### config.mk
export PLATFORM = asap7
export DESIGN_NAME = alu_arbiter
export DESIGN_NICKNAME = d
export VERILOG_FILES = /design/src/rtl/alu_pkg.sv /design/src/rtl/alu.sv /design/src/rtl/alu_arbiter.sv
export SDC_FILE = /design/constraint.sdc
export NUM_CORES = 1
export LEC_CHECK = 0
export ABC_AREA = 1
export BUFFER_PORTS_ARGS = -buffer_cell BUFx2_ASAP7_75t_R
export CAP_MARGIN = 20
export CORE_MARGIN = 0.5
export CORE_UTILIZATION = 55
export CORNER = WC
export DETAILED_ROUTE_END_ITERATION = 8
export PLACE_DENSITY = 0.76
export SYNTH_ARGS = -nofsm -noshare
export SYNTH_HDL_FRONTEND = slang
export SYNTH_SLANG_ARGS = --single-unit
### constraint.sdc
# times in ps, capacitances in fF
create_clock -name i_clk -period 1030 [get_ports i_clk]
set_clock_uncertainty 15 [all_clocks]
set_input_delay 206 -clock i_clk [delete_from_list [all_inputs] [get_ports i_clk]]
set_output_delay 206 -clock i_clk [all_outputs]
set_load 1 [all_outputs]
### src/rtl/alu_pkg.sv
// Shared types for the two-requester ALU arbiter: opcodes, FSM states, result flags
// and the round-robin grant helper.
package alu_pkg;

  typedef enum logic [1:0] {
    OP_SUB   = 2'b00,
    OP_CMP   = 2'b01,
    OP_SHIFT = 2'b10,
    OP_BIT   = 2'b11
  } op_e;

  typedef enum logic [1:0] {
    IDLE = 2'b00,
    EXEC = 2'b01,
    RESP = 2'b10
  } state_e;

  typedef struct packed {
    logic ovf;
    logic err;
    logic even;
    logic single;
  } flags_t;

  // One-hot grant: a lone requester always wins, a tie goes to the pointer side.
  function automatic logic [1:0] rr_pick(input logic [1:0] vld, input logic ptr);
    logic [1:0] gnt;
    if (vld == 2'b11) begin
      gnt = ptr ? 2'b10 : 2'b01;
    end else begin
      gnt = vld;
    end
    return gnt;
  endfunction

endpackage

### src/rtl/alu.sv
// Combinational ALU: subtract, compare, shift and single-bit toggle with flags.
// Zero latency; no handshake of its own.
module alu
  import alu_pkg::*;
#(
  parameter int BITS = 8
) (
  input  logic [BITS-1:0] i_a,
  input  logic [BITS-1:0] i_b,
  input  op_e             i_op,
  output logic [BITS-1:0] o_out,
  output logic            o_ovf,
  output logic            o_err,
  output logic            o_even,
  output logic            o_single
);

  localparam int SW = $clog2(BITS);

  logic [SW-1:0]     amt;
  logic [BITS-1:0]   diff;
  logic [2*BITS-1:0] shl_w;
  logic [BITS-1:0]   res;
  logic              ovf;
  logic              err;

  always_comb begin
    amt   = i_b[SW-1:0];
    diff  = i_a - i_b;
    shl_w = {{BITS{1'b0}}, i_a} << amt;
    res   = '0;
    ovf   = 1'b0;
    err   = 1'b0;
    unique case (i_op)
      OP_SUB: begin
        res = diff;
        ovf = (i_a[BITS-1] ^ i_b[BITS-1]) & (diff[BITS-1] ^ i_a[BITS-1]);
      end
      OP_CMP: begin
        res[0] = i_a < i_b;
        res[1] = i_a == i_b;
        res[2] = $signed(i_a) < $signed(i_b);
      end
      // b[MSB] selects right shift; bits between the amount and the MSB must be zero.
      OP_SHIFT: begin
        err = |i_b[BITS-2:SW];
        if (i_b[BITS-1]) begin
          res = i_a >> amt;
        end else begin
          res = shl_w[BITS-1:0];
          ovf = |shl_w[2*BITS-1:BITS];
        end
      end
      OP_BIT: begin
        err = |i_b[BITS-1:SW];
        res = err ? i_a : (i_a ^ (BITS'(1) << amt));
      end
    endcase
    o_out    = res;
    o_ovf    = ovf;
    o_err    = err;
    o_even   = ~^res;
    o_single = $onehot(res);
  end

endmodule

### src/rtl/alu_arbiter.sv
// Two requesters share one ALU, one op in flight; result valid 2 edges after accept.
// Result held stable while i_rsp_ready is low; requests are not accepted until it drains.
module alu_arbiter
  import alu_pkg::*;
#(
  parameter int BITS = 8
) (
  input  logic            i_clk,
  input  logic            i_rst,
  input  logic            i_req_valid_0,
  input  logic            i_req_valid_1,
  output logic            o_req_ready_0,
  output logic            o_req_ready_1,
  input  logic [BITS-1:0] i_a_0,
  input  logic [BITS-1:0] i_b_0,
  input  logic [BITS-1:0] i_a_1,
  input  logic [BITS-1:0] i_b_1,
  input  logic [1:0]      i_op_0,
  input  logic [1:0]      i_op_1,
  output logic            o_rsp_valid,
  input  logic            i_rsp_ready,
  output logic            o_rsp_id,
  output logic [BITS-1:0] o_out,
  output logic            o_ovf,
  output logic            o_err,
  output logic            o_even,
  output logic            o_single,
  output logic            o_busy
);

  state_e          state_q, state_d;
  logic            ptr_q, ptr_d;
  logic [BITS-1:0] a_q, a_d;
  logic [BITS-1:0] b_q, b_d;
  op_e             op_q, op_d;
  logic            id_q, id_d;
  logic            rsp_vld_q, rsp_vld_d;
  logic            rsp_id_q, rsp_id_d;
  logic [BITS-1:0] out_q, out_d;
  flags_t          flg_q, flg_d;

  logic [1:0]      gnt;
  logic            accept_en;
  logic [BITS-1:0] alu_out;
  logic            alu_ovf;
  logic            alu_err;
  logic            alu_even;
  logic            alu_single;

  alu #(
    .BITS(BITS)
  ) u_alu (
    .i_a     (a_q),
    .i_b     (b_q),
    .i_op    (op_q),
    .o_out   (alu_out),
    .o_ovf   (alu_ovf),
    .o_err   (alu_err),
    .o_even  (alu_even),
    .o_single(alu_single)
  );

  // Ready is masked during reset so nothing can appear accepted while state is forced.
  assign gnt           = rr_pick({i_req_valid_1, i_req_valid_0}, ptr_q);
  assign accept_en     = (state_q == IDLE) && !i_rst;
  assign o_req_ready_0 = accept_en & gnt[0];
  assign o_req_ready_1 = accept_en & gnt[1];

  always_comb begin
    state_d   = state_q;
    ptr_d     = ptr_q;
    a_d       = a_q;
    b_d       = b_q;
    op_d      = op_q;
    id_d      = id_q;
    rsp_vld_d = rsp_vld_q;
    rsp_id_d  = rsp_id_q;
    out_d     = out_q;
    flg_d     = flg_q;
    unique case (state_q)
      IDLE: begin
        if (o_req_ready_0 || o_req_ready_1) begin
          id_d    = o_req_ready_1;
          a_d     = o_req_ready_1 ? i_a_1 : i_a_0;
          b_d     = o_req_ready_1 ? i_b_1 : i_b_0;
          op_d    = op_e'(o_req_ready_1 ? i_op_1 : i_op_0);
          ptr_d   = ~o_req_ready_1;
          state_d = EXEC;
        end
      end
      EXEC: begin
        out_d        = alu_out;
        flg_d.ovf    = alu_ovf;
        flg_d.err    = alu_err;
        flg_d.even   = alu_even;
        flg_d.single = alu_single;
        rsp_id_d     = id_q;
        rsp_vld_d    = 1'b1;
        state_d      = RESP;
      end
      RESP: begin
        if (i_rsp_ready) begin
          rsp_vld_d = 1'b0;
          state_d   = IDLE;
        end
      end
      default: state_d = IDLE;
    endcase
  end

  always_ff @(posedge i_clk or posedge i_rst) begin
    if (i_rst) begin
      state_q   <= IDLE;
      ptr_q     <= 1'b0;
      a_q       <= '0;
      b_q       <= '0;
      op_q      <= OP_SUB;
      id_q      <= 1'b0;
      rsp_vld_q <= 1'b0;
      rsp_id_q  <= 1'b0;
      out_q     <= '0;
      flg_q     <= '0;
    end else begin
      state_q   <= state_d;
      ptr_q     <= ptr_d;
      a_q       <= a_d;
      b_q       <= b_d;
      op_q      <= op_d;
      id_q      <= id_d;
      rsp_vld_q <= rsp_vld_d;
      rsp_id_q  <= rsp_id_d;
      out_q     <= out_d;
      flg_q     <= flg_d;
    end
  end

  assign o_rsp_valid = rsp_vld_q;
  assign o_rsp_id    = rsp_id_q;
  assign o_out       = out_q;
  assign o_ovf       = flg_q.ovf;
  assign o_err       = flg_q.err;
  assign o_even      = flg_q.even;
  assign o_single    = flg_q.single;
  assign o_busy      = (state_q != IDLE);

endmodule

## Word level (Yosys, flattened, before mapping)

Index checks and enable logic that the tools add are counted.
Widths: inputs -> output; s select.

- Register bits: 36
- Input port bits: 41

- Add/sub/neg operators: 8
- $lt $le $gt $ge: 2
- Eq/ne operators: 10
- Shifts and indexed selects: 3
- Muxes and demuxes: 17
- Bitwise gates (word level): 7
- Reductions and logical operators: 14

Operators by type and width:

| operator | count |
|---|---|
| $mux 8 | 4 |
| $lt 8x8->1 | 2 |
| $shl 8x3->16 | 1 |
| $pmux 5 s3 | 1 |
| $add 4x4->4 | 3 |
| $pmux 3 s4 | 1 |
| $mux 2 | 5 |
| $add 1x1->2 | 4 |
| $eq 2x2->1 const B | 4 |
| $eq 8x8->1 | 1 |
| $reduce_or 8->1 | 1 |
| $reduce_xnor 8->1 | 1 |
| $shl 1x3->8 const A | 1 |
| $shr 8x3->8 | 1 |
| $sub 8x8->8 | 1 |
| $xor 8x8->8 | 1 |
| $pmux 1 s2 | 3 |
| $pmux 2 s3 | 1 |
| $reduce_and 2->1 | 3 |
| $reduce_or 5->1 | 1 |
| $eq 2x1->1 const B | 2 |
| $eq 4x1->1 const B | 1 |
| $logic_not 2->1 | 2 |
| $reduce_bool 2->1 | 2 |
| other kinds (10) | 14 |

## Logic depth before layout (Yosys ltp)

Gate-level depths: netlist of the first run.

- Depth in word-level cells: 8
- Mapped depth: 23
- Depth with buffers taken out: 20

## By module

A second synthesis of the first run with hierarchy kept.

- Cell total of the unflattened synthesis: 564
- Area, all modules: 63.423 µm²

Modules (own cells, without submodules):

| module | instances | cells each | area an instance (µm²) | seq. area each (µm²) |
|---|---|---|---|---|
| alu | 1 | 315 | 31.799 | 0.000 |
| alu_arbiter | 1 | 249 | 31.624 | 13.647 |

## Worst setup path before layout of the first run

OpenSTA, ideal clock, no wires.

- Kind: register to register
- From: register a_q[1]
- To: register flg_q, in the netlist o_even
- Setup time: 36.9 ps
- Arrival time: 725.7 ps
- Data required time: 978.1 ps
- Slack: 252.4 ps
- Cell stages (with the launch flop): 21
- Path buffers: 2
- Cell sequence: DFFASRHQNx1 -> BUFx4 -> NOR2x1 -> NOR2x1 -> OAI21x1 -> AND2x4 -> OAI21x1 -> AO22x1 -> BUFx2 -> FAx1 -> AND3x1 -> INVx1 -> OAI21x1 -> NOR2x1 -> AOI21x1 -> NOR2x1 -> NAND2x1 -> AOI21x1 -> OAI21x1 -> NAND2x1 -> AOI21x1

- Cells in the longest elaborated chain, start to end: 4
- Elaborated cells between the ends (all ways): 12
- Those cells by class: 1 x add/sub; 2 x order compare; 1 x eq/ne; 2 x shift; 4 x mux; 1 x bitwise; 1 x reduce/logical

Ends and longest elaborated chain:

| element | RTL line | source |
|---|---|---|
| from (decl) | alu_arbiter.sv:33 | `logic [BITS-1:0] a_q, a_d;` |
| from (signal assigned) | alu_arbiter.sv:115 | `a_q <= '0;` |
| from (signal assigned) | alu_arbiter.sv:126 | `a_q <= a_d;` |
| branches (longest 3 deep; another with $sub 8x8->8) | -- |  |
| $reduce_xnor 8->1 * | alu.sv:62 | `o_even = ~^res;` |
| to (signal assigned) | alu_arbiter.sv:133 | `flg_q <= flg_d;` |
| to (decl) | alu_arbiter.sv:40 | `flags_t flg_q, flg_d;` |

Mark *: on every way between the ends.
A chain may end at the register's enable or synchronous reset.

## Final worst setup path of the first run

- From: register b_q[2]
- To: register flg_q, in the netlist o_single

- Cells in the longest elaborated chain, start to end: 8
- Elaborated cells between the ends (all ways): 20
- Those cells by class: 8 x add/sub; 2 x order compare; 2 x eq/ne; 3 x shift; 4 x mux; 1 x bitwise

Ends and longest elaborated chain:

| element | RTL line | source |
|---|---|---|
| from (decl) | alu_arbiter.sv:34 | `logic [BITS-1:0] b_q, b_d;` |
| from (signal assigned) | alu_arbiter.sv:116 | `b_q <= '0;` |
| from (signal assigned) | alu_arbiter.sv:127 | `b_q <= b_d;` |
| branches (longest 6 deep; another with $sub 8x8->8) | -- |  |
| $add 4x4->4 (not written as such) * | alu.sv:63 | `o_single = $onehot(res);` |
| $eq 4x1->1 * | alu.sv:63 |  |

Marked as above.

==> results of run 1 <==
## cells by family (layout without fill, tap and decap cells)
kind of cell	Yosys count	count (layout)	synth area share, %
compound gates	171	171	30.2
xor+xnor	14	14	3.72
fa+ha+maj	2	2	0.677
buf+inv	122	147	13.6
flops	36	36	22.6
other cells	1	36	0.0725
simple gates	178	178	29.1
## sequential cells by signal (all words and copies together) (netlist names)
register	flops
o_err	1
id_q	1
o_ovf	1
ptr_q	1
b_q	8
op_q	2
o_rsp_id	1
state_q	2
o_even	1
o_rsp_valid	1
o_out	8
a_q	8
o_single	1
## path summary, 6_finish.rpt
check	start	end	slack, ps	depth (start not counted)
setup / recovery	b_q[2]	o_single	163	19
max in group asynchronous	i_rst	b_q[1]	774	2
setup reg to reg	b_q[2]	o_single	163	19
min in group asynchronous	i_rst	b_q[4]	166	2
hold reg to reg	o_ovf	o_ovf	67	1
hold / removal	o_ovf	o_ovf	67	1
## metrics by stage
stage | setup slack [ps] | hold slack, ps | std cells
CTS | 164 | 68.0 | 660
floorplan | 252 | 65.3 | 559
global route | 128 | 70.3 | 660
global placement | 182 | 68.9 | 652
detailed placement | 166 | 69.3 | 652
finish | 163 | 66.7 | 660
## Yosys cell counts, types with 4 or more instances
master       number  area (um2)
AND2x2           15        1.31
NAND2x1          53        4.64
XOR2x2            7        1.12
NOR2x2            5       0.729
OA21x2           17        1.74
AO32x1           15        1.75
AOI21x1          37        4.32
NAND3x1          13        2.08
XNOR2x2           7        1.12
OR3x1             7       0.612
NAND2x2           6       0.875
OAI21x1          37        4.32
NOR2x1           56        4.90
AO21x1           57        4.99
NOR3x1            4       0.642
AND3x1           15        1.31
DFFASRHQNx1      36        13.6
BUFx2            24        1.75
BUFx3             8       0.700
INVx1            67        2.93
INVx2            10       0.583
BUFx12f           4        1.05
BUFx6f            5       0.729
## metal layers
layer | GRT usage (%) | wire length [um]
M2 | 26.5 | 464
M4 | 2.32 | 85
M3 | 24.1 | 631
M6 | 0 | 0
M7 | 0 | 0
M5 | 2.71 | 28
## placed cells by master, fill, tap and decap left out, types with 2 or more instances in the layout
master       netlist  final
INVx1             67     66
BUFx2             24     66
AO21x1            57     57
NOR2x1            56     56
NAND2x1           53     53
OAI21x1           37     37
AOI21x1           37     37
DFFASRHQNx1       36     36
TIEHIx1            1     36
OA21x2            17     17
AND2x2            15     15
AO32x1            15     15
AND3x1            15     15
NAND3x1           13     13
INVx2             10     11
OR3x1              7      7
XNOR2x2            7      7
XOR2x2             7      7
NAND2x2            6      6
NOR2x2             5      5
NOR3x1             4      4
AO22x1             2      2
AND4x1             2      2
AO221x1            2      2
FAx1               2      2
## final cells by class
cell class                 count  area (um2)  share of cell area, %
multi-input combinational    365        38.4                   59.4
clock inverter                 1      0.0875                  0.135
tap                           76        2.22                   3.43
timing repair buffer          60        4.37                   6.76
sequential                    36        13.6                   21.1
inverter                      79        3.75                   5.79
tie                           36        1.57                   2.43
clock buffer                   7       0.612                  0.947
==> qor.txt, run 1 <==
MIN PATH
-------------------------------------------------------------------------------
Min-delay worst type                                               flop to flop

CRITICAL PATH
-------------------------------------------------------------------------------
Cell with the largest stage delay on the worst path                 DFFASRHQNx1
Max incr delay on CP                                                     170 ps
Data arrival time of the worst path                                      909 ps
Crit path launch type                                                      flop
Cell chain of the critical path                                    INVx2, NAND2x1, NAND2x1, OAI21x1, AND2x4, OAI21x1, AO22x1, FAx1, AND3x1, INVx1, OAI21x1, NOR2x1, AOI21x1, NOR2x1, NAND2x1, AOI21x1, OAI21x1, NAND2x1, OAI21x1
Required time of the critical path                                      1071 ps
Critical Path Fanout Max                                                     11
Count of buffer and inverter cells on the critical path                       2
Crit Path Category                                                 flop to flop
Cell type with the highest occurrence count on the critical path        OAI21x1
Critical Path End Type                                                     flop
Kind of cell adding the most delay to the critical path            simple AND/OR/NAND/NOR gates

YOSYS
-------------------------------------------------------------------------------
Sequential cell area fraction in the yosys report                         22.6%
Seq cells post-synth                                                         36
Synthesized instance count                                                  524
Ys async rst share                                                         100%
Primary flip-flop cell chosen by synthesis mapping                  DFFASRHQNx1
Average instance area after synthesis                                 0.115 um2
Unique masters post-synth                                                    38
Number of warnings issued by yosys                                            1
Netlist area before placement                                          60.3 um2

CLOCK NETWORK
-------------------------------------------------------------------------------
CTS tree                                                                   done
Clock root buffer                                                         BUFx2
Buffer count from post-CTS setup fixing                                       0
CTS buffer count                                                              5
Max Root-Sink Buffers                                                         2
Worst-skew pair later-pin latency                                         82 ps
Clock sink total                                                             36
Post-cts repair resize count                                                  0
Clock-pin transition on the worst setup and hold timing paths             57 ps
Hold buffers post-CTS                                                         0
Deepest level of the CTS H-tree                                               2

FLOORPLAN
-------------------------------------------------------------------------------
IO Pins                                                                      58
Area of the core                                                        107 um2
Die span in y                                                           11.5 um
Number of standard-cell rows in the floorplan                                38
Initial cell density of the core                                          56.4%
Die area                                                                132 um2
Chip width                                                              11.5 um

CELLS AND AREA
-------------------------------------------------------------------------------
Fraction of layout cells with a size suffix above 1                       24.1%
Utilization of the core after routing                                     60.5%
Antenna Cells                                                                 0
Total number of nets in the final design                                    626
Fill cell total of the finished layout                                      590
Layout-stage area growth over the synthesis result                        7.28%
Final cell area excluding filler cells                                 64.7 um2

ROUTING
-------------------------------------------------------------------------------
Initial detailed-routing violation count                                     81
Count of vias placed by the detailed router                               4,467
Residual DRC count                                                            0
Final wirelength                                                        1.21 mm
Routed Antenna Nets                                                           0
Detail-routed net length per standard cell                              1.83 um
First-pass iteration count of the detailed router                             4
Post-detailed-route via-to-cell ratio                                      6.77

GLOBAL ROUTING
-------------------------------------------------------------------------------
Global route total overflow                                                   0
Wire length of the first global-routing pass                            1.99 mm
Maximum number of pins on one net before global-route repair                 37
Via count of the first global-routing pass                                4,256
All-layer global routing usage                                            11.5%

PLACEMENT
-------------------------------------------------------------------------------
Quantity of I/O buffers inserted on ports                                    57
Placed Area                                                            64.0 um2
Post-detail-place hpwl                                                   991 um
Final weighted congestion of routability-driven global placement          0.645

STA
-------------------------------------------------------------------------------
Fmax                                                                   1150 MHz
Number of hold violations in the final report                                 0
Total count of max-transition violations in the final report                  0
Setup repair after global routing missed its margin                       false
Slew at the pin closest to its max-slew limit                            238 ps
Final setup vio count                                                         0
Worst slew slack as a fraction of its limit                               25.6%
Time the worst path needs with I/O delays and setup                      867 ps
Post-Route Setup TNS                                                       0 ps
Share of the cycle needed by the critical path after routing              84.2%

FLOW RUN
-------------------------------------------------------------------------------
Max capacitance violation total                                               0

STATUS
-------------------------------------------------------------------------------
Result of the run                                                  finished clean

Power of run 1 is left out: the tool's default activity adds up to more than one toggle a clock period on the data nets, which glitch-free logic cannot reach.
==> run 2, diff against run 1 <==
==> constraint.sdc (replaced) <==
# times in ps, capacitances in fF
create_clock -name i_clk -period 820 [get_ports i_clk]
set_clock_uncertainty 15 [all_clocks]
set_input_delay 164 -clock i_clk [delete_from_list [all_inputs] [get_ports i_clk]]
set_output_delay 164 -clock i_clk [all_outputs]
set_load 1 [all_outputs]
==> run 2 against run 1 <==
  * Die area did not move
  * First-iteration DRC count fell by 11%
  * Count of clock-buffer cells in the layout did not move
  * Maximum frequency rose by 11%
  * Sequential cell count did not move
  * Wire length rose by 1.7%
  * Register-to-register slack got worse by 130 ps
  * Critical endpoint unchanged
==> qor.txt, run 2 (synthesized netlist as in run 1, its figures left out) <==
ROUTING
-------------------------------------------------------------------------------------
Topmost layer with routed signal wires                                             M5
Total M3 wirelength after detailed routing                                     646 um
First-pass iteration count of the detailed router                                   4
Residual DRC count                                                                  0
Final wirelength                                                              1.23 mm
Detail-routed net length per standard cell                                    1.82 um
Wl on M2                                                                       434 um
Routed Antenna Nets                                                                 0
Initial detailed-routing violation count                                           72
Count of vias placed by the detailed router                                     4,625
Total M4 wirelength after detailed routing                                     132 um
Post-detailed-route via-to-cell ratio                                            6.84

CELLS AND AREA
-------------------------------------------------------------------------------------
FF/Latch Area                                                                13.6 um2
Layout-stage area growth over the synthesis result                              9.07%
Total number of nets in the final design                                          642
Utilization of the core after routing                                           61.5%
Commonest cells after routing, fill and taps aside                       BUFx2 (83), INVx1 (66), AO21x1 (57)
Final instance count without filler cells                                         676
Footprint of the multi-input gates                                           38.4 um2
Most frequent standard cell in the layout excluding fill and tap cells          BUFx2
Fill cell total of the finished layout                                            629
Fraction of layout cells with a size suffix above 1                             26.2%
Antenna Cells                                                                       0

FLOORPLAN
-------------------------------------------------------------------------------------
IO Pins                                                                            58
Number of standard-cell rows in the floorplan                                      38
Die span in y                                                                 11.5 um
Chip width                                                                    11.5 um
Initial cell density of the core                                                56.4%
Die area                                                                      132 um2
Area of the core                                                              107 um2

CRITICAL PATH
-------------------------------------------------------------------------------------
Crit Path Category                                                       flop to flop
Cell chain of the critical path                                          INVx8, NOR2x1, NOR2x1, OAI21x1, AND2x4, OAI21x1, AO22x1, FAx1, AND3x1, INVx1, OAI21x1, NOR2x1, AOI21x1, NOR2x1, NAND2x1, AOI21x1, OAI21x1, NAND2x1, OAI21x1
Cell type with the highest occurrence count on the critical path              OAI21x1
Critical Path Fanout Max                                                            4
Max incr delay on CP                                                           134 ps
Critical Path End Type                                                           flop
Data arrival time of the worst path                                            826 ps
Required time of the critical path                                             862 ps
R2R cell count                                                                     19
Crit path launch type                                                            flop
Kind of cell adding the most delay to the critical path                  simple AND/OR/NAND/NOR gates
Count of buffer and inverter cells on the critical path                             2
Number of logic stages on the critical path including buffering                    19
Cell with the largest stage delay on the worst path                       DFFASRHQNx1

STA
-------------------------------------------------------------------------------------
Post-Route Setup TNS                                                             0 ps
Setup repair after global routing missed its margin                             false
Fmax                                                                         1280 MHz
Share of the cycle needed by the critical path after routing                    95.6%
Worst slew slack as a fraction of its limit                                     26.3%
Final setup vio count                                                               0
Total count of max-transition violations in the final report                        0
Time the worst path needs with I/O delays and setup                            784 ps
Slew at the pin closest to its max-slew limit                                  236 ps
Number of hold violations in the final report                                       0

GLOBAL ROUTING
-------------------------------------------------------------------------------------
Maximum number of pins on one net before global-route repair                       37
Via count of the first global-routing pass                                      4,345
Wire length of the first global-routing pass                                  2.03 mm
All-layer global routing usage                                                  11.7%
Global route total overflow                                                         0

CLOCK NETWORK
-------------------------------------------------------------------------------------
Max Root-Sink Buffers                                                               2
Clock root buffer                                                               BUFx2
Clock sink total                                                                   36
Worst-skew pair later-pin latency                                               82 ps
Deepest level of the CTS H-tree                                                     2
Hold buffers post-CTS                                                               0
CTS tree                                                                         done
CTS buffer count                                                                    5
Clock-pin transition on the worst setup and hold timing paths                   54 ps

PLACEMENT
-------------------------------------------------------------------------------------
Quantity of I/O buffers inserted on ports                                          57
Post-detail-place hpwl                                                        1.02 mm
Final weighted congestion of routability-driven global placement                0.602
Placed Cells incl. Taps                                                           666

STATUS
-------------------------------------------------------------------------------------
Result of the run                                                        finished clean

MIN PATH
-------------------------------------------------------------------------------------
Min-delay worst type                                                     flop to flop
Number of cells on the worst hold path                                              1

FLOW RUN
-------------------------------------------------------------------------------------
Max capacitance violation total                                                     0

==> run 2: final cells by class <==
class,count,area share (%)
Clock buffer,7,0.776
Clock inverter,1,0.155
Inverter,79,5.70
Multi-Input combinational cell,365,58.4
Sequential cell,36,20.7
Tap cell,76,3.37
Tie cell,36,2.39
Timing Repair Buffer,76,8.42
==> run 2: worst paths after layout <==
check,start,endpoint,slack (ps)
hold reg to reg,o_ovf,o_ovf,69
max in group asynchronous,i_rst,o_out[6],603
hold / removal,o_ovf,o_ovf,69
setup / recovery,b_q[1],o_single,36
setup reg to reg,b_q[1],o_single,36
min in group asynchronous,i_rst,b_q[3],126
==> run 2: per-stage QoR <==
| stage | hold slack [ps] | area (um2) | setup slack [ps] |
|---|---|---|---|
| finish | 68.8 | 65.8 | 36.2 |
| global route | 72.1 | 65.8 | 2.40 |
| CTS | 69.7 | 65.6 | 32.7 |
| detailed placement | 71.1 | 65.0 | 35.2 |
| global placement | 68.5 | 65.0 | 58.0 |
| floorplan | 65.3 | 61.8 | 42.4 |
==> run 2: timing repair <==
item | 4_1_cts | 5_1_grt
setup endpoints to repair | 0 | 2
resized for setup | 0 | 0
setup buffers | 0 | 2
==> run 2: routing by layer <==
layer / vias to the layer above / GRT usage [%]
M1: 1813 / -
M5: 0 / 1.68
M6: 0 / 0
M2: 2487 / 26.9
M7: - / 0
M3: 293 / 25.3
M4: 32 / 2.44
Power of run 2 is left out for the same reason.
